### config.mk
export PLATFORM = ihp-sg13g2
export DESIGN_NAME = serial_add_ctrl
export DESIGN_NICKNAME = d
export VERILOG_FILES = /design/src/rtl/serial_add_ctrl.sv
export SDC_FILE = /design/constraint.sdc
export NUM_CORES = 1
export LEC_CHECK = 0
export ABC_AREA = 1
export BUFFER_PORTS_ARGS = -buffer_cell sg13g2_buf_1
export CAP_MARGIN = 25
export CORE_MARGIN = 25
export CORE_UTILIZATION = 45
export CTS_BUF_LIST = sg13g2_buf_4 sg13g2_buf_8
export DETAILED_ROUTE_END_ITERATION = 10
export PLACE_DENSITY = 0.69
export SLEW_MARGIN = 20
export SYNTH_ARGS = -nofsm -noshare
export SYNTH_HDL_FRONTEND = slang
export SYNTH_SLANG_ARGS = --single-unit
### constraint.sdc
create_clock -name clk -period 2.4 [get_ports clk]
set_clock_uncertainty 0.2 [all_clocks]
set_input_delay 0.36 -clock clk [delete_from_list [all_inputs] [get_ports clk]]
set_output_delay 0.36 -clock clk [all_outputs]
set_load 0.01 [all_outputs]
### src/rtl/serial_add_ctrl.sv
// serial_add_ctrl: bit-serial adder controller driving one external full-adder cell, LSB first.
// Define SERIAL_ADD_OVF_EN to build the signed-overflow flop; otherwise ovf is tied low.
module serial_add_ctrl #(
  parameter int WIDTH = 8
) (
  input  logic             clk,
  input  logic             rst_n,
  input  logic             start,
  input  logic [WIDTH-1:0] a,
  input  logic [WIDTH-1:0] b,
  input  logic             cin,
  output logic             busy,
  output logic             done,
  output logic [WIDTH-1:0] sum,
  output logic             cout,
  output logic             ovf,
  output logic             fa_a,
  output logic             fa_b,
  output logic             fa_c,
  input  logic             fa_s,
  input  logic             fa_cout
);
  localparam int CW = $clog2(WIDTH);
  typedef enum logic [1:0] {IDLE, RUN, DONE} state_t;
  state_t state;
  logic [WIDTH-1:0] a_sh, b_sh;
  logic [CW-1:0] cnt;
  logic carry, last;
  assign last = cnt == CW'(WIDTH - 1);
  assign busy = state == RUN;
  assign done = state == DONE;
  // The carry flop is the carry-out once the final RUN edge has passed.
  assign cout = carry;
  assign fa_a = busy & a_sh[0];
  assign fa_b = busy & b_sh[0];
  assign fa_c = busy & carry;
`ifdef SERIAL_ADD_OVF_EN
  logic ovf_r;
  assign ovf = ovf_r;
`else
  assign ovf = 1'b0;
`endif
  always_ff @(posedge clk or negedge rst_n) begin
    if (!rst_n) begin
      state <= IDLE;
      a_sh  <= '0;
      b_sh  <= '0;
      sum   <= '0;
      carry <= 1'b0;
      cnt   <= '0;
`ifdef SERIAL_ADD_OVF_EN
      ovf_r <= 1'b0;
`endif
    end else begin
      case (state)
        IDLE: if (start) begin
          a_sh  <= a;
          b_sh  <= b;
          carry <= cin;
          cnt   <= '0;
          state <= RUN;
`ifdef SERIAL_ADD_OVF_EN
          ovf_r <= 1'b0;
`endif
        end
        RUN: begin
          sum   <= {fa_s, sum[WIDTH-1:1]};
          carry <= fa_cout;
          a_sh  <= {1'b0, a_sh[WIDTH-1:1]};
          b_sh  <= {1'b0, b_sh[WIDTH-1:1]};
          cnt   <= last ? '0 : cnt + 1'b1;
          state <= last ? DONE : RUN;
`ifdef SERIAL_ADD_OVF_EN
          if (last) ovf_r <= carry ^ fa_cout;
`endif
        end
        default: state <= IDLE;
      endcase
    end
  end
endmodule

After elaboration in Yosys (flattened, before gate mapping)

Index checks and enable logic that the tools add are counted.

Bits in registers: 30
Input port bits: 22
Word-level logic and storage cells: 29

Add/subtract/negate cells: 1
Equality and inequality tests: 4
Mux-type cells: 12
Bitwise gates (word level): 3
Reduce and logical (&&, ||, !) cells: 3

Operators with widths:

| operator              | number |
|---|---|
| $pmux W8 S2           | 2 |
| $mux W8               | 2 |
| $mux W3               | 2 |
| $pmux W3 S2           | 1 |
| $mux W2               | 2 |
| $pmux W2 S2           | 1 |
| $add A3 B1 Y3 const B | 1 |
| $and A1 B1 Y1         | 3 |
| $eq A3 B3 Y1 const B  | 1 |
| $eq A2 B1 Y1 const B  | 1 |
| $eq A2 B2 Y1 const B  | 1 |
| $logic_not A2 Y1      | 1 |
| $ne A2 B2 Y1 const B  | 1 |
| $pmux W1 S2           | 1 |
| $reduce_and A2 Y1     | 1 |
| $reduce_bool A2 Y1    | 1 |
| $mux W1               | 1 |

Depth between registers and ports, before layout

Gate-level depths: netlist of the first run.

Depth after elaboration: 3
Gate-level depth with buffers: 7
Depth with buffers taken out: 6

Worst setup path before layout of the first run

OpenSTA, ideal clock, no wires.

Path type: flip-flop to output port
From: register state[0]
To: output fa_a
Arrival time: 0.602 ns
Path slack: 1.238 ns
Cell stages (with the launch flop): 6
Cell sequence: dfrbpq_1 -> buf_8 -> nand2_1 -> buf_4 -> buf_4 -> nor2b_1

Longest elaborated chain between the ends: 2

Ends and longest elaborated chain:

| item                     | RTL line | text |
|---|---|---|
| start: declaration       | 25       | `state_t state;` |
| start signal: assignment | 72       | `state <= last ? DONE : RUN;` |
| $eq A2 B1 Y1             | 30       | `assign busy = state == RUN;` |
| $and A1 B1 Y1            | 34       | `assign fa_a = busy & a_sh[0];` |
| end: declaration         | 17       | `output logic fa_a,` |

Every way passes these cells.

Final worst setup path of the first run

From: register state[1]
To: output fa_c

Longest elaborated chain between the ends: 2

Ends and longest elaborated chain:

| item             | RTL line | text |
|---|---|---|
| $eq A2 B1 Y1     | 30       |  |
| $and A1 B1 Y1    | 36       | `assign fa_c = busy & carry;` |
| end: declaration | 19       | `output logic fa_c,` |

Every way passes these cells.

==> results of run 1 <==
[logic make-up after synthesis]
logic type / count (synthesis) / share of synthesized area, %
simple gates: 119 / 34.3
flops: 30 / 51.9
buf+inv: 17 / 8.53
compound gates: 11 / 3.72
mux: 2 / 1.28
other cells: 1 / 0.256
[cell usage after synthesis]
library cell / count
sg13g2_nand2_1: 73
sg13g2_buf_1: 1
sg13g2_nor2_2: 1
sg13g2_a21oi_2: 1
sg13g2_inv_8: 1
sg13g2_nor2_1: 6
sg13g2_nand2b_1: 1
sg13g2_buf_8: 3
sg13g2_mux2_1: 2
sg13g2_nand2_2: 18
sg13g2_buf_4: 3
sg13g2_inv_2: 1
sg13g2_inv_1: 4
sg13g2_buf_2: 3
sg13g2_nor2b_1: 3
sg13g2_o21ai_1: 10
sg13g2_nand3_1: 17
sg13g2_buf_16: 1
sg13g2_tielo: 1
sg13g2_dfrbpq_1: 30
[layout by cell type, fill, tap and decap left out]
| master | n |
|---|---|
| sg13g2_nor2b_1 | 3 |
| sg13g2_tielo | 1 |
| sg13g2_nand3_1 | 17 |
| sg13g2_a21oi_2 | 1 |
| sg13g2_inv_8 | 1 |
| sg13g2_nor2_1 | 6 |
| sg13g2_dfrbpq_1 | 30 |
| sg13g2_nand2_1 | 73 |
| sg13g2_mux2_1 | 2 |
| sg13g2_nand2b_1 | 1 |
| sg13g2_inv_1 | 6 |
| sg13g2_buf_1 | 53 |
| sg13g2_nor2_2 | 1 |
| sg13g2_nand2_2 | 18 |
| sg13g2_o21ai_1 | 10 |
| sg13g2_buf_4 | 9 |
| sg13g2_inv_2 | 1 |
[metal layers]
layer	GRT usage, %	vias up	part of all wire, %
Metal5	0	-	0
Metal4	0.0284	0	2.3
Metal2	10.5	508	51
Metal3	7.11	21	46
Metal1	-	694	-
[critical path: stages, from the launching register on]
cell	delay, ns
sg13g2_dfrbpq_1	0.19
sg13g2_inv_2	0.05
sg13g2_buf_1	0.17
sg13g2_nand2_1	0.16
sg13g2_buf_1	0.20
sg13g2_nor2b_1	0.08
sg13g2_buf_1	0.10
[state kept, by name, summed over array words and instances (netlist names)]
name   count
a_sh       8
b_sh       8
cnt        3
cout       1
state      2
sum        8
[metrics by stage]
step	power (mW)	utilization, %
floorplan	1.60	-
global placement	1.71	50.8
detailed placement	1.72	50.8
CTS	1.98	53.1
global route	2.09	53.1
finish	1.96	53.1
[worst min-delay path by stage]
stage | from | to | slack, ns | depth (start not counted)
floorplan | a_sh[7] | a_sh[7] | 0.07 | 2
global placement | a_sh[7] | a_sh[7] | 0.08 | 2
detailed placement | a_sh[7] | a_sh[7] | 0.08 | 2
CTS | b_sh[3] | b_sh[3] | 0.09 | 2
global route | b[7] | b_sh[7] | 0.09 | 3
finish | b_sh[3] | b_sh[3] | 0.09 | 2
[cell type report]
| type | instances | area (um2) | area share, % |
|---|---|---|---|
| Inverter | 6 | 47.2 | 1.49 |
| Multi-Input combinational cell | 132 | 1110 | 35.2 |
| Clock inverter | 2 | 10.9 | 0.344 |
| Clock buffer | 9 | 131 | 4.13 |
| Timing Repair Buffer | 53 | 385 | 12.2 |
| Sequential cell | 30 | 1470 | 46.5 |
| Tie cell | 1 | 7.26 | 0.229 |
[power groups by stage]
| stage | logic (mW) | registers [mW] | clock network (mW) |
|---|---|---|---|
| after floorplan | 0.524 | 1.08 | 0 |
| after global placement | 0.619 | 1.09 | 0 |
| after detailed placement | 0.627 | 1.09 | 0 |
| after CTS | 0.630 | 1.08 | 0.261 |
| after global routing | 0.710 | 1.10 | 0.278 |
| final | 0.619 | 1.08 | 0.253 |
==> impl_metrics.prom, run 1 <==
# TYPE chip_impl_metric gauge
chip_impl_info{name="outcome",value="finished clean"} 1
chip_impl_info{name="hold_class",value="flip-flop to flip-flop"} 1
chip_impl_metric{name="timing.critical_path.required",unit="ns"} 1.84
chip_impl_metric{name="maxSlewHeadroom",unit="%"} 82.8
chip_impl_metric{name="power_density",unit="nW/um2"} 618
chip_impl_metric{name="cts-root-to-sink-buffers",unit=""} 2
chip_impl_metric{name="worstPathMaxFanout",unit=""} 8
chip_impl_metric{name="post_cts.resized_instances",unit=""} 0
chip_impl_metric{name="synth.yosys.seq_area_share",unit="%"} 51.9
chip_impl_metric{name="via_per_inst",unit=""} 5.25
chip_impl_metric{name="detail_route.wirelength",unit="um"} 4870
chip_impl_metric{name="synth.lib_cells_used.distinct",unit=""} 20
chip_impl_metric{name="setup_viol",unit=""} 0
chip_impl_metric{name="power_switching",unit="uW"} 572
chip_impl_metric{name="metal3_length",unit="um"} 2260
chip_impl_info{name="setup.worst_path.class",value="flip-flop to output pin"} 1
chip_impl_metric{name="critical_path_arrival",unit="ns"} 1.17
chip_impl_metric{name="synth.net_count",unit=""} 202
chip_impl_info{name="clk_root_buffer_cell",value="sg13g2_buf_4"} 1
chip_impl_metric{name="total_inserted_antenna_cells",unit=""} 0
chip_impl_metric{name="num_io_pins",unit=""} 37
chip_impl_info{name="library_cell_occupying_the_most_area_in_the_post_synthesis_netlist",value="sg13g2_dfrbpq_1"} 1
chip_impl_metric{name="timing.final.crit_period",unit="ns"} 1.73
chip_impl_metric{name="cts.reportedPaths.clkPinSlew",unit="ns"} 0.04
chip_impl_metric{name="detailroute.wirelength.metal4",unit="um"} 110
chip_impl_metric{name="grt_util_all_layers",unit="%"} 4.31
chip_impl_metric{name="report.final.hold_viol_count",unit=""} 0
chip_impl_metric{name="antenna_found_initial",unit=""} 0
chip_impl_metric{name="fp.dieH",unit="um"} 129
chip_impl_metric{name="share_seq_of_total_power",unit="%"} 55.4
chip_impl_metric{name="netlist_area",unit="um2"} 2830
chip_impl_metric{name="h-tree-depth",unit=""} 3
chip_impl_metric{name="ratio_of_cells_with_drive_above_1_in_the_final_layout",unit="%"} 13.3
chip_impl_metric{name="dr_vias",unit=""} 1223
chip_impl_metric{name="fill_cell_count",unit=""} 354
chip_impl_metric{name="finalHoldWorstSlack",unit="ns"} 0.0923
chip_impl_metric{name="worstSkewPairLatency",unit="ns"} 0.21
chip_impl_metric{name="cts_num_sinks",unit=""} 30
chip_impl_info{name="setup.worst_path.end_class",value="output pin"} 1
chip_impl_metric{name="grt_start_max_net_pins",unit=""} 9
chip_impl_metric{name="num_rows",unit=""} 20
chip_impl_metric{name="slew_violations",unit=""} 0
chip_impl_info{name="cp-endpoint",value="fa_c"} 1
chip_impl_metric{name="placed_instance_count",unit=""} 222
chip_impl_metric{name="area_growth_syn_to_layout",unit="%"} 11.7
chip_impl_metric{name="grt_pass1_wl",unit="um"} 7690
chip_impl_metric{name="start_util",unit="%"} 47.6
chip_impl_metric{name="design_area",unit="um2"} 3160
chip_impl_metric{name="post_detail_place_hpwl",unit="um"} 3900
chip_impl_metric{name="yosysTopAreaCellShare",unit="%"} 51.9
chip_impl_metric{name="antenna_left",unit=""} 0
chip_impl_metric{name="core_region",unit="um2"} 5950
chip_impl_metric{name="combPwrFrac",unit="%"} 31.7
chip_impl_metric{name="die_w",unit="um"} 129
chip_impl_metric{name="worst_slew_pin_slew",unit="ns"} 0.430
chip_impl_metric{name="design.die.area",unit="um2"} 16700
chip_impl_metric{name="postSynthCellCount",unit=""} 180
chip_impl_metric{name="drcViolationCount",unit=""} 0
chip_impl_metric{name="reg2reg_setup_slack",unit="ns"} 0.81
chip_impl_metric{name="yosysWarningCount",unit=""} 1
chip_impl_metric{name="total_cts_buffers",unit=""} 9
chip_impl_metric{name="yosys_register_bits",unit=""} 30
chip_impl_metric{name="fmax",unit="GHz"} 0.579
chip_impl_metric{name="cts_hold_buffers",unit=""} 0
chip_impl_metric{name="worst-r2r-cell-count",unit=""} 8
chip_impl_metric{name="routedWlPerCell",unit="um"} 20.9
chip_impl_metric{name="place_area",unit="um2"} 3020
chip_impl_metric{name="globalRoute.totalOverflow",unit=""} 0
chip_impl_metric{name="drt_first_iter_violations",unit=""} 68
chip_impl_info{name="grt_setup_unrepaired",value="no"} 1
chip_impl_metric{name="drv_fanout",unit=""} 0
chip_impl_metric{name="io_buffer_count",unit=""} 35
chip_impl_metric{name="max-vdd-ir-drop",unit="mV"} 4.72
chip_impl_info{name="critical_path.reg2reg.endpoint",value="cout"} 1
chip_impl_metric{name="post_cts.repair.setup_buffers",unit=""} 0
chip_impl_metric{name="internal-power",unit="mW"} 1.38
chip_impl_metric{name="first_global_vias",unit=""} 1302
chip_impl_info{name="r2r_start",value="state[1]"} 1
chip_impl_metric{name="instances_no_fill",unit=""} 233
chip_impl_metric{name="cap_violations",unit=""} 0
chip_impl_metric{name="syn_avg_cell_area",unit="um2"} 15.7
chip_impl_metric{name="route.layer.metal2.wl",unit="um"} 2500
chip_impl_metric{name="final_nets",unit=""} 255
chip_impl_metric{name="drt_pre_antenna_iters",unit=""} 6
chip_impl_info{name="startpoint_type",value="flip-flop"} 1
chip_impl_info{name="crit_path_start",value="state[1]"} 1
chip_impl_metric{name="post-route-worst-setup-slack",unit="ns"} 0.673
chip_impl_metric{name="timing.final.crit_share",unit="%"} 72.0
chip_impl_metric{name="p_leak",unit="nW"} 187
chip_impl_metric{name="n_taps",unit=""} 0
chip_impl_metric{name="clock_power_share",unit="%"} 13.0
chip_impl_info{name="yosys-top-cells-area",value="sg13g2_dfrbpq_1, sg13g2_nand2_1, sg13g2_nand2_2"} 1
chip_impl_metric{name="place_congestion",unit=""} 0.490
chip_impl_metric{name="setup_tns",unit="ns"} 0
chip_impl_metric{name="p_sw_share",unit="%"} 29.2
chip_impl_info{name="clock_tree_from_tritoncts",value="built"} 1
chip_impl_metric{name="post-place-ws",unit="ns"} 0.721
Note: power is estimated with default switching activity, not from simulation.
==> inputs of run 2 (changes only) <==
--- a/config.mk
+++ b/config.mk
@@ -5,14 +5,14 @@
 export SDC_FILE = /design/constraint.sdc
 export NUM_CORES = 1
 export LEC_CHECK = 0
-export ABC_AREA = 1
+export ABC_AREA = 0
 export BUFFER_PORTS_ARGS = -buffer_cell sg13g2_buf_1
 export CAP_MARGIN = 25
 export CORE_MARGIN = 25
 export CORE_UTILIZATION = 45
 export CTS_BUF_LIST = sg13g2_buf_4 sg13g2_buf_8
 export DETAILED_ROUTE_END_ITERATION = 10
-export PLACE_DENSITY = 0.69
+export PLACE_DENSITY = 0.7
 export SLEW_MARGIN = 20
 export SYNTH_ARGS = -nofsm -noshare
 export SYNTH_HDL_FRONTEND = slang
==> constraint.sdc (replaced) <==
create_clock -name clk -period 1.6 [get_ports clk]
set_clock_uncertainty 0.2 [all_clocks]
set_input_delay 0.24 -clock clk [delete_from_list [all_inputs] [get_ports clk]]
set_output_delay 0.24 -clock clk [all_outputs]
set_load 0.01 [all_outputs]
==> run 2 against run 1 <==
  * Sequential power grew 42%
  * Total power grew 28%
  * Via count shrank 8.6%
  * Critical path type unchanged
  * First-iteration DRC count shrank 13%
  * Synthesized cell count shrank 30%
  * Critical endpoint unchanged
  * Routed wire length shrank 1.2%
  * Critical path depth shrank 2
  * Non-clock buffer count is the same
==> impl_metrics.prom, run 2 <==
# TYPE chip_impl_metric gauge
chip_impl_info{name="outcome",value="finished clean"} 1
chip_impl_metric{name="timing.critical_path.required",unit="ns"} 1.16
chip_impl_metric{name="core_region",unit="um2"} 5310
chip_impl_metric{name="grt_start_max_net_pins",unit=""} 9
chip_impl_metric{name="critical_path_arrival",unit="ns"} 0.93
chip_impl_metric{name="cap_violations",unit=""} 0
chip_impl_metric{name="global_route.usage.metal2",unit="%"} 11.6
chip_impl_metric{name="worst-r2r-cell-count",unit=""} 5
chip_impl_metric{name="seq_area",unit="um2"} 1470
chip_impl_metric{name="h-tree-depth",unit=""} 3
chip_impl_info{name="synthFlopType",value="sg13g2_dfrbpq_1"} 1
chip_impl_info{name="r2r_start",value="state[0]"} 1
chip_impl_metric{name="design_area",unit="um2"} 2880
chip_impl_metric{name="post_cts.resized_instances",unit=""} 0
chip_impl_metric{name="final_nets",unit=""} 202
chip_impl_info{name="crit_path_start",value="state[0]"} 1
chip_impl_info{name="critical_path.reg2reg.endpoint",value="b_sh[3]"} 1
chip_impl_info{name="reg_top3",value="a_sh: 8 flops, b_sh: 8 flops, sum: 8 flops"} 1
chip_impl_metric{name="first_global_vias",unit=""} 1163
chip_impl_metric{name="synth.lib_cells_used.distinct",unit=""} 22
chip_impl_metric{name="cts.reportedPaths.clkPinSlew",unit="ns"} 0.04
chip_impl_metric{name="globalRoute.totalOverflow",unit=""} 0
chip_impl_info{name="grt_setup_unrepaired",value="no"} 1
chip_impl_metric{name="timing.final.crit_period",unit="ns"} 1.37
chip_impl_metric{name="total_cts_buffers",unit=""} 9
chip_impl_metric{name="ratio_of_cells_with_drive_above_1_in_the_final_layout",unit="%"} 6.67
chip_impl_metric{name="grt_util_all_layers",unit="%"} 4.54
chip_impl_info{name="setup.worst_path.class",value="flip-flop to output pin"} 1
chip_impl_metric{name="post-route-worst-setup-slack",unit="ns"} 0.233
chip_impl_metric{name="drt_first_iter_violations",unit=""} 59
chip_impl_metric{name="routedWlPerCell",unit="um"} 26.7
chip_impl_metric{name="instances_no_fill",unit=""} 180
chip_impl_metric{name="post_detail_place_hpwl",unit="um"} 3790
chip_impl_metric{name="timing.critical_path.slowest_cell_delay",unit="ns"} 0.26
chip_impl_metric{name="p_leak",unit="nW"} 164
chip_impl_metric{name="setup_tns",unit="ns"} 0
chip_impl_metric{name="route.layer.metal2.wl",unit="um"} 2590
chip_impl_metric{name="total_inserted_antenna_cells",unit=""} 0
chip_impl_metric{name="yosys_register_bits",unit=""} 30
chip_impl_info{name="clk_root_buffer_cell",value="sg13g2_buf_4"} 1
chip_impl_metric{name="place_congestion",unit=""} 0.523
chip_impl_metric{name="fmax",unit="GHz"} 0.731
chip_impl_metric{name="timing.final.crit_share",unit="%"} 85.4
chip_impl_metric{name="yosysTopAreaCellShare",unit="%"} 58.8
chip_impl_metric{name="finalHoldWorstSlack",unit="ns"} 0.0161
chip_impl_info{name="clock_tree_from_tritoncts",value="built"} 1
chip_impl_info{name="library_cell_occupying_the_most_area_in_the_post_synthesis_netlist",value="sg13g2_dfrbpq_1"} 1
chip_impl_metric{name="via_per_inst",unit=""} 6.21
chip_impl_metric{name="num_rows",unit=""} 19
chip_impl_metric{name="area_growth_syn_to_layout",unit="%"} 15.5
chip_impl_metric{name="design.die.area",unit="um2"} 15500
chip_impl_metric{name="drv_fanout",unit=""} 0
chip_impl_metric{name="synth.yosys.seq_area_share",unit="%"} 58.8
chip_impl_metric{name="detail_route.wirelength",unit="um"} 4810
chip_impl_metric{name="antenna_left",unit=""} 0
chip_impl_info{name="final_common_cell",value="sg13g2_buf_1"} 1
chip_impl_metric{name="design_power_total",unit="mW"} 2.51
chip_impl_metric{name="post-place-ws",unit="ns"} 0.365
chip_impl_metric{name="cts_hold_buffers",unit=""} 0
chip_impl_info{name="synth.cells.most_frequent",value="sg13g2_o21ai_1, sg13g2_dfrbpq_1, sg13g2_a22oi_1"} 1
chip_impl_metric{name="multi_input_logic_area",unit="um2"} 844
chip_impl_metric{name="power_density",unit="nW/um2"} 870
chip_impl_metric{name="place_area",unit="um2"} 2730
chip_impl_info{name="yosys-top-cells-area",value="sg13g2_dfrbpq_1, sg13g2_o21ai_1, sg13g2_mux2_1"} 1
chip_impl_metric{name="report.final.hold_viol_count",unit=""} 0
chip_impl_metric{name="num_io_pins",unit=""} 37
chip_impl_metric{name="io_buffer_count",unit=""} 35
chip_impl_metric{name="drcViolationCount",unit=""} 0
chip_impl_metric{name="drt_pre_antenna_iters",unit=""} 4
chip_impl_info{name="grt_most_used_layer",value="Metal2"} 1
chip_impl_metric{name="cts-root-to-sink-buffers",unit=""} 2
chip_impl_metric{name="slew_violations",unit=""} 0
chip_impl_metric{name="worst_slew_pin_slew",unit="ns"} 0.235
chip_impl_info{name="setup.worst_path.end_class",value="output pin"} 1
chip_impl_metric{name="post_cts.repair.setup_buffers",unit=""} 0
chip_impl_metric{name="fill_cell_count",unit=""} 305
chip_impl_metric{name="n_taps",unit=""} 0
chip_impl_metric{name="metal3_length",unit="um"} 2140
chip_impl_metric{name="worstPathMaxFanout",unit=""} 8
chip_impl_metric{name="start_util",unit="%"} 47.1
chip_impl_metric{name="antenna_found_initial",unit=""} 0
chip_impl_info{name="timing.critical_path.slowest_stage_cell",value="sg13g2_dfrbpq_1"} 1
chip_impl_metric{name="synth.net_count",unit=""} 148
chip_impl_info{name="cp-endpoint",value="fa_c"} 1
chip_impl_metric{name="placed_instance_count",unit=""} 168
chip_impl_metric{name="worstSkewPairLatency",unit="ns"} 0.21
chip_impl_info{name="final_cell_mix",value="sg13g2_buf_1, sg13g2_o21ai_1, sg13g2_dfrbpq_1"} 1
chip_impl_metric{name="final_core_util",unit="%"} 54.3
chip_impl_metric{name="grt_pass1_wl",unit="um"} 7620
chip_impl_info{name="hold_class",value="input pin to flip-flop"} 1
chip_impl_metric{name="cts_num_sinks",unit=""} 30
chip_impl_metric{name="yosysWarningCount",unit=""} 1
chip_impl_metric{name="netlist_area",unit="um2"} 2500
chip_impl_metric{name="global_route.usage.metal4",unit="%"} 0
chip_impl_metric{name="reg2reg_setup_slack",unit="ns"} 0.35
chip_impl_metric{name="die_w",unit="um"} 125
chip_impl_metric{name="max-vdd-ir-drop",unit="mV"} 3.34
chip_impl_info{name="startpoint_type",value="flip-flop"} 1
chip_impl_metric{name="syn_avg_cell_area",unit="um2"} 19.8
chip_impl_metric{name="groute.layer.metal3.usage",unit="%"} 7.09
chip_impl_metric{name="dr_vias",unit=""} 1118
chip_impl_metric{name="postSynthCellCount",unit=""} 126
chip_impl_metric{name="setup_viol",unit=""} 0
chip_impl_metric{name="fp.dieH",unit="um"} 125
chip_impl_metric{name="maxSlewHeadroom",unit="%"} 90.6
chip_impl_info{name="cp_cell_sequence",value="nand2b_1 > inv_1 > and2_1 > buf_1"} 1
chip_impl_metric{name="detailroute.wirelength.metal4",unit="um"} 81
chip_impl_info{name="synth.most_common_cell",value="sg13g2_o21ai_1"} 1
[run 2: area by class of cell]
cell class              count  area share (%)
tie cells                   1           0.252
clock inverters             2           0.377
inverters                   5           0.943
multi-input cells          80            29.2
repair buffers             53            13.7
clock buffers               9            4.53
flip-flops and latches     30            50.9
[run 2: critical path, delay by kind of cell, from the launching register on]
family | cells | cell delay [ns]
buffers and inverters | 2 | 0.21
AND/OR/NAND/NOR | 2 | 0.25
flip-flops | 1 | 0.26
[run 2: report_power, final]
part / switching [mW] / total, mW / internal, mW
combinational: 0.311 / 0.600 / 0.289
sequential: 0.123 / 1.53 / 1.41
clock: 0.171 / 0.380 / 0.209
total: 0.605 / 2.51 / 1.91
[run 2: worst min-delay path by stage]
stage / startpoint / to / slack, ns / cells past startpoint
5_1_grt: fa_s / sum[7] / 0.004 / 2
2_1_floorplan: a_sh[0] / a_sh[0] / 0.07 / 2
3_5_place_dp: a_sh[2] / a_sh[2] / 0.08 / 2
6_report: fa_s / sum[7] / 0.02 / 2
4_1_cts: b[7] / b_sh[7] / 0.005 / 3
3_3_place_gp: a_sh[4] / a_sh[4] / 0.08 / 2
[run 2: layer usage]
| metal | vias up | part of all wire [%] |
|---|---|---|
| Metal5 | - | 0 |
| Metal3 | 13 | 44 |
| Metal2 | 521 | 54 |
| Metal1 | 584 | - |
| Metal4 | 0 | 1.7 |
[run 2: kinds of logic after synthesis]
logic type,count (synthesis),share of synthesized area (%)
compound gates,54,20.7
mux,9,6.54
other cells,1,0.291
flops,30,58.8
buf+inv,15,7.12
simple gates,17,6.54
==> inputs of run 3 (changes only) <==
--- a/config.mk
+++ b/config.mk
@@ -6,13 +6,16 @@
 export NUM_CORES = 1
 export LEC_CHECK = 0
 export ABC_AREA = 0
+export ABC_CLOCK_PERIOD_IN_PS = 1600
 export BUFFER_PORTS_ARGS = -buffer_cell sg13g2_buf_1
 export CAP_MARGIN = 25
+export CELL_PAD_IN_SITES_DETAIL_PLACEMENT = 1
+export CELL_PAD_IN_SITES_GLOBAL_PLACEMENT = 2
 export CORE_MARGIN = 25
-export CORE_UTILIZATION = 45
+export CORE_UTILIZATION = 37
 export CTS_BUF_LIST = sg13g2_buf_4 sg13g2_buf_8
 export DETAILED_ROUTE_END_ITERATION = 10
-export PLACE_DENSITY = 0.7
+export PLACE_DENSITY_LB_ADDON = 0.1
 export SLEW_MARGIN = 20
 export SYNTH_ARGS = -nofsm -noshare
 export SYNTH_HDL_FRONTEND = slang
==> run 3 against run 2 <==
  * Core utilization decreased by 9.6 points
  * Critical endpoint is now done
  * Maximum frequency decreased by 2.5%
  * Largest cell class unchanged
  * Sequential cell count unchanged
  * Clock-buffer cell count unchanged
  * Sequential power about the same
  * Die area increased by 13%
  * Register-to-register slack improved by 0.11 ns
  * Worst hold slack got worse by 0.0065 ns
  * Design area increased by 0.44%
==> impl_metrics.prom, run 3 (synthesis gave the netlist of run 2 again) <==
# TYPE chip_impl_metric gauge
chip_impl_info{name="outcome",value="finished clean"} 1
chip_impl_metric{name="n_taps",unit=""} 0
chip_impl_metric{name="design.die.area",unit="um2"} 17500
chip_impl_info{name="grt_setup_unrepaired",value="no"} 1
chip_impl_metric{name="timing.final.crit_period",unit="ns"} 1.40
chip_impl_metric{name="worst-path-buf-inv",unit=""} 3
chip_impl_metric{name="internal-power",unit="mW"} 1.91
chip_impl_metric{name="drv_fanout",unit=""} 0
chip_impl_metric{name="total_inserted_antenna_cells",unit=""} 0
chip_impl_metric{name="via_per_inst",unit=""} 6.16
chip_impl_info{name="final_common_cell",value="sg13g2_buf_1"} 1
chip_impl_metric{name="final_nets",unit=""} 204
chip_impl_metric{name="clock_power_share",unit="%"} 15.3
chip_impl_metric{name="detail_route.wirelength",unit="um"} 5100
chip_impl_metric{name="num_rows",unit=""} 21
chip_impl_info{name="timing.critical_path.slowest_stage_cell",value="sg13g2_dfrbpq_1"} 1
chip_impl_metric{name="first_global_vias",unit=""} 1181
chip_impl_metric{name="setup_viol",unit=""} 0
chip_impl_metric{name="core_region",unit="um2"} 6480
chip_impl_metric{name="share_seq_of_total_power",unit="%"} 60.5
chip_impl_metric{name="timing.critical_path.slowest_cell_delay",unit="ns"} 0.22
chip_impl_metric{name="slew_violations",unit=""} 0
chip_impl_info{name="highest-signal-layer",value="Metal5"} 1
chip_impl_metric{name="antenna_found_initial",unit=""} 0
chip_impl_info{name="hold_class",value="input pin to flip-flop"} 1
chip_impl_metric{name="area_growth_syn_to_layout",unit="%"} 16.0
chip_impl_metric{name="p_sw_share",unit="%"} 24.3
chip_impl_metric{name="drt_pre_antenna_iters",unit=""} 4
chip_impl_metric{name="drt_first_iter_violations",unit=""} 62
chip_impl_metric{name="metal3_length",unit="um"} 2250
chip_impl_metric{name="worst-r2r-cell-count",unit=""} 4
chip_impl_metric{name="fp.dieH",unit="um"} 132
chip_impl_metric{name="critical_path_arrival",unit="ns"} 0.96
chip_impl_metric{name="drcViolationCount",unit=""} 0
chip_impl_metric{name="maxSlewHeadroom",unit="%"} 90.8
chip_impl_metric{name="total_cts_buffers",unit=""} 9
chip_impl_metric{name="design_area",unit="um2"} 2900
chip_impl_info{name="reg_top3",value="a_sh: 8 flops, b_sh: 8 flops, sum: 8 flops"} 1
chip_impl_metric{name="place_area",unit="um2"} 2740
chip_impl_metric{name="cap_violations",unit=""} 0
chip_impl_metric{name="grt_pass1_wl",unit="um"} 7910
chip_impl_metric{name="io_buffer_count",unit=""} 35
chip_impl_info{name="final_cell_mix",value="sg13g2_buf_1, sg13g2_o21ai_1, sg13g2_dfrbpq_1"} 1
chip_impl_metric{name="post-route-worst-setup-slack",unit="ns"} 0.198
chip_impl_metric{name="cts-root-to-sink-buffers",unit=""} 2
chip_impl_info{name="setup.worst_path.end_class",value="output pin"} 1
chip_impl_metric{name="cts_num_sinks",unit=""} 30
chip_impl_metric{name="worstSkewPairLatency",unit="ns"} 0.22
chip_impl_metric{name="setup_tns",unit="ns"} 0
chip_impl_metric{name="power_switching",unit="uW"} 613
chip_impl_metric{name="combPwrFrac",unit="%"} 24.1
chip_impl_metric{name="route.layer.metal2.wl",unit="um"} 2800
chip_impl_metric{name="cp.depth",unit=""} 4
chip_impl_metric{name="grt_start_max_net_pins",unit=""} 9
chip_impl_metric{name="num_io_pins",unit=""} 37
chip_impl_metric{name="globalRoute.totalOverflow",unit=""} 0
chip_impl_info{name="setup.worst_path.class",value="flip-flop to output pin"} 1
chip_impl_metric{name="detailroute.wirelength.metal4",unit="um"} 39
chip_impl_metric{name="ratio_of_cells_with_drive_above_1_in_the_final_layout",unit="%"} 6.04
chip_impl_metric{name="cts.reportedPaths.clkPinSlew",unit="ns"} 0.04
chip_impl_metric{name="dr_vias",unit=""} 1121
chip_impl_metric{name="antenna_left",unit=""} 0
chip_impl_metric{name="worst_slew_pin_slew",unit="ns"} 0.230
chip_impl_metric{name="start_util",unit="%"} 38.6
chip_impl_info{name="crit_top_cell",value="sg13g2_buf_1"} 1
chip_impl_metric{name="post-place-ws",unit="ns"} 0.388
chip_impl_info{name="clk_root_buffer_cell",value="sg13g2_buf_4"} 1
chip_impl_info{name="path_delay_family",value="buffers and inverters"} 1
chip_impl_info{name="clock_tree_from_tritoncts",value="built"} 1
chip_impl_metric{name="hold_path_depth",unit=""} 3
chip_impl_metric{name="routedWlPerCell",unit="um"} 28.0
chip_impl_info{name="cp_cell_sequence",value="buf_1 > buf_1 > nor2b_1 > buf_1"} 1
chip_impl_metric{name="post_cts.resized_instances",unit=""} 0
chip_impl_metric{name="timing.final.crit_share",unit="%"} 87.6
chip_impl_metric{name="worstPathMaxFanout",unit=""} 7
chip_impl_metric{name="fmax",unit="GHz"} 0.713
chip_impl_metric{name="die_w",unit="um"} 132
chip_impl_metric{name="h-tree-depth",unit=""} 3
chip_impl_metric{name="power_density",unit="nW/um2"} 870
chip_impl_metric{name="p_leak",unit="nW"} 219
chip_impl_metric{name="timing.critical_path.required",unit="ns"} 1.16
chip_impl_metric{name="place_congestion",unit=""} 0.496
chip_impl_metric{name="report.final.hold_viol_count",unit=""} 0
chip_impl_info{name="startpoint_type",value="flip-flop"} 1
chip_impl_metric{name="design_power_total",unit="mW"} 2.52
chip_impl_metric{name="post_detail_place_hpwl",unit="um"} 4070
chip_impl_metric{name="grt_util_all_layers",unit="%"} 4.21
chip_impl_metric{name="max-vdd-ir-drop",unit="mV"} 5.44
## run 3: area by class of cell
class                      instances  area, um2
clock inverter                     2       10.9
tie                                1       7.26
timing repair buffer              55        408
inverter                           5       27.2
sequential                        30       1470
multi-input combinational         80        844
clock buffer                       9        131
fill                             452       3580
## run 3: path summary, 6_finish.rpt
check                          from        to  slack (ns)
setup / recovery           state[0]      done        0.20
hold / removal                 a[7]   a_sh[7]        0.01
setup reg to reg           state[0]  state[0]        0.46
hold reg to reg             b_sh[0]   b_sh[0]        0.09
max in group asynchronous     rst_n   b_sh[3]        0.78
min in group asynchronous     rst_n  state[1]        0.12
## run 3: worst min-delay path: stages
cell and delay (ns):
sg13g2_buf_1 0.05, sg13g2_nand3b_1 0.04, sg13g2_o21ai_1 0.06
## run 3: timing repair
action                     in CTS  in global routing
hold buffers                    0                  1
setup endpoints to repair       0                  0
setup buffers                   0                  0
hold endpoints to repair        0                  1
## run 3: stage by stage
stage | hold WS [ns] | std cells | utilization [%]
final | 0.00957 | 182 | 44.7
after global routing | 0.00257 | 182 | 44.7
after CTS | 0.00283 | 181 | 44.5
after detailed placement | 0.0856 | 170 | 42.3
after global placement | 0.0807 | 170 | 42.3
after floorplan | 0.0690 | 126 | -
## run 3: power groups by stage
stage / logic, mW / registers [mW] / clock network (mW)
floorplan: 0.444 / 1.53 / 0
global placement: 0.600 / 1.53 / 0
detailed placement: 0.622 / 1.54 / 0
CTS: 0.626 / 1.53 / 0.394
global route: 0.689 / 1.55 / 0.432
finish: 0.608 / 1.53 / 0.387
## run 3: per-layer routing
| layer | vias to the layer above | track usage [%] |
|---|---|---|
| Metal1 | 586 | - |
| Metal2 | 514 | 10.6 |
| Metal3 | 17 | 6.65 |
| Metal4 | 4 | 0 |
| Metal5 | - | 0 |
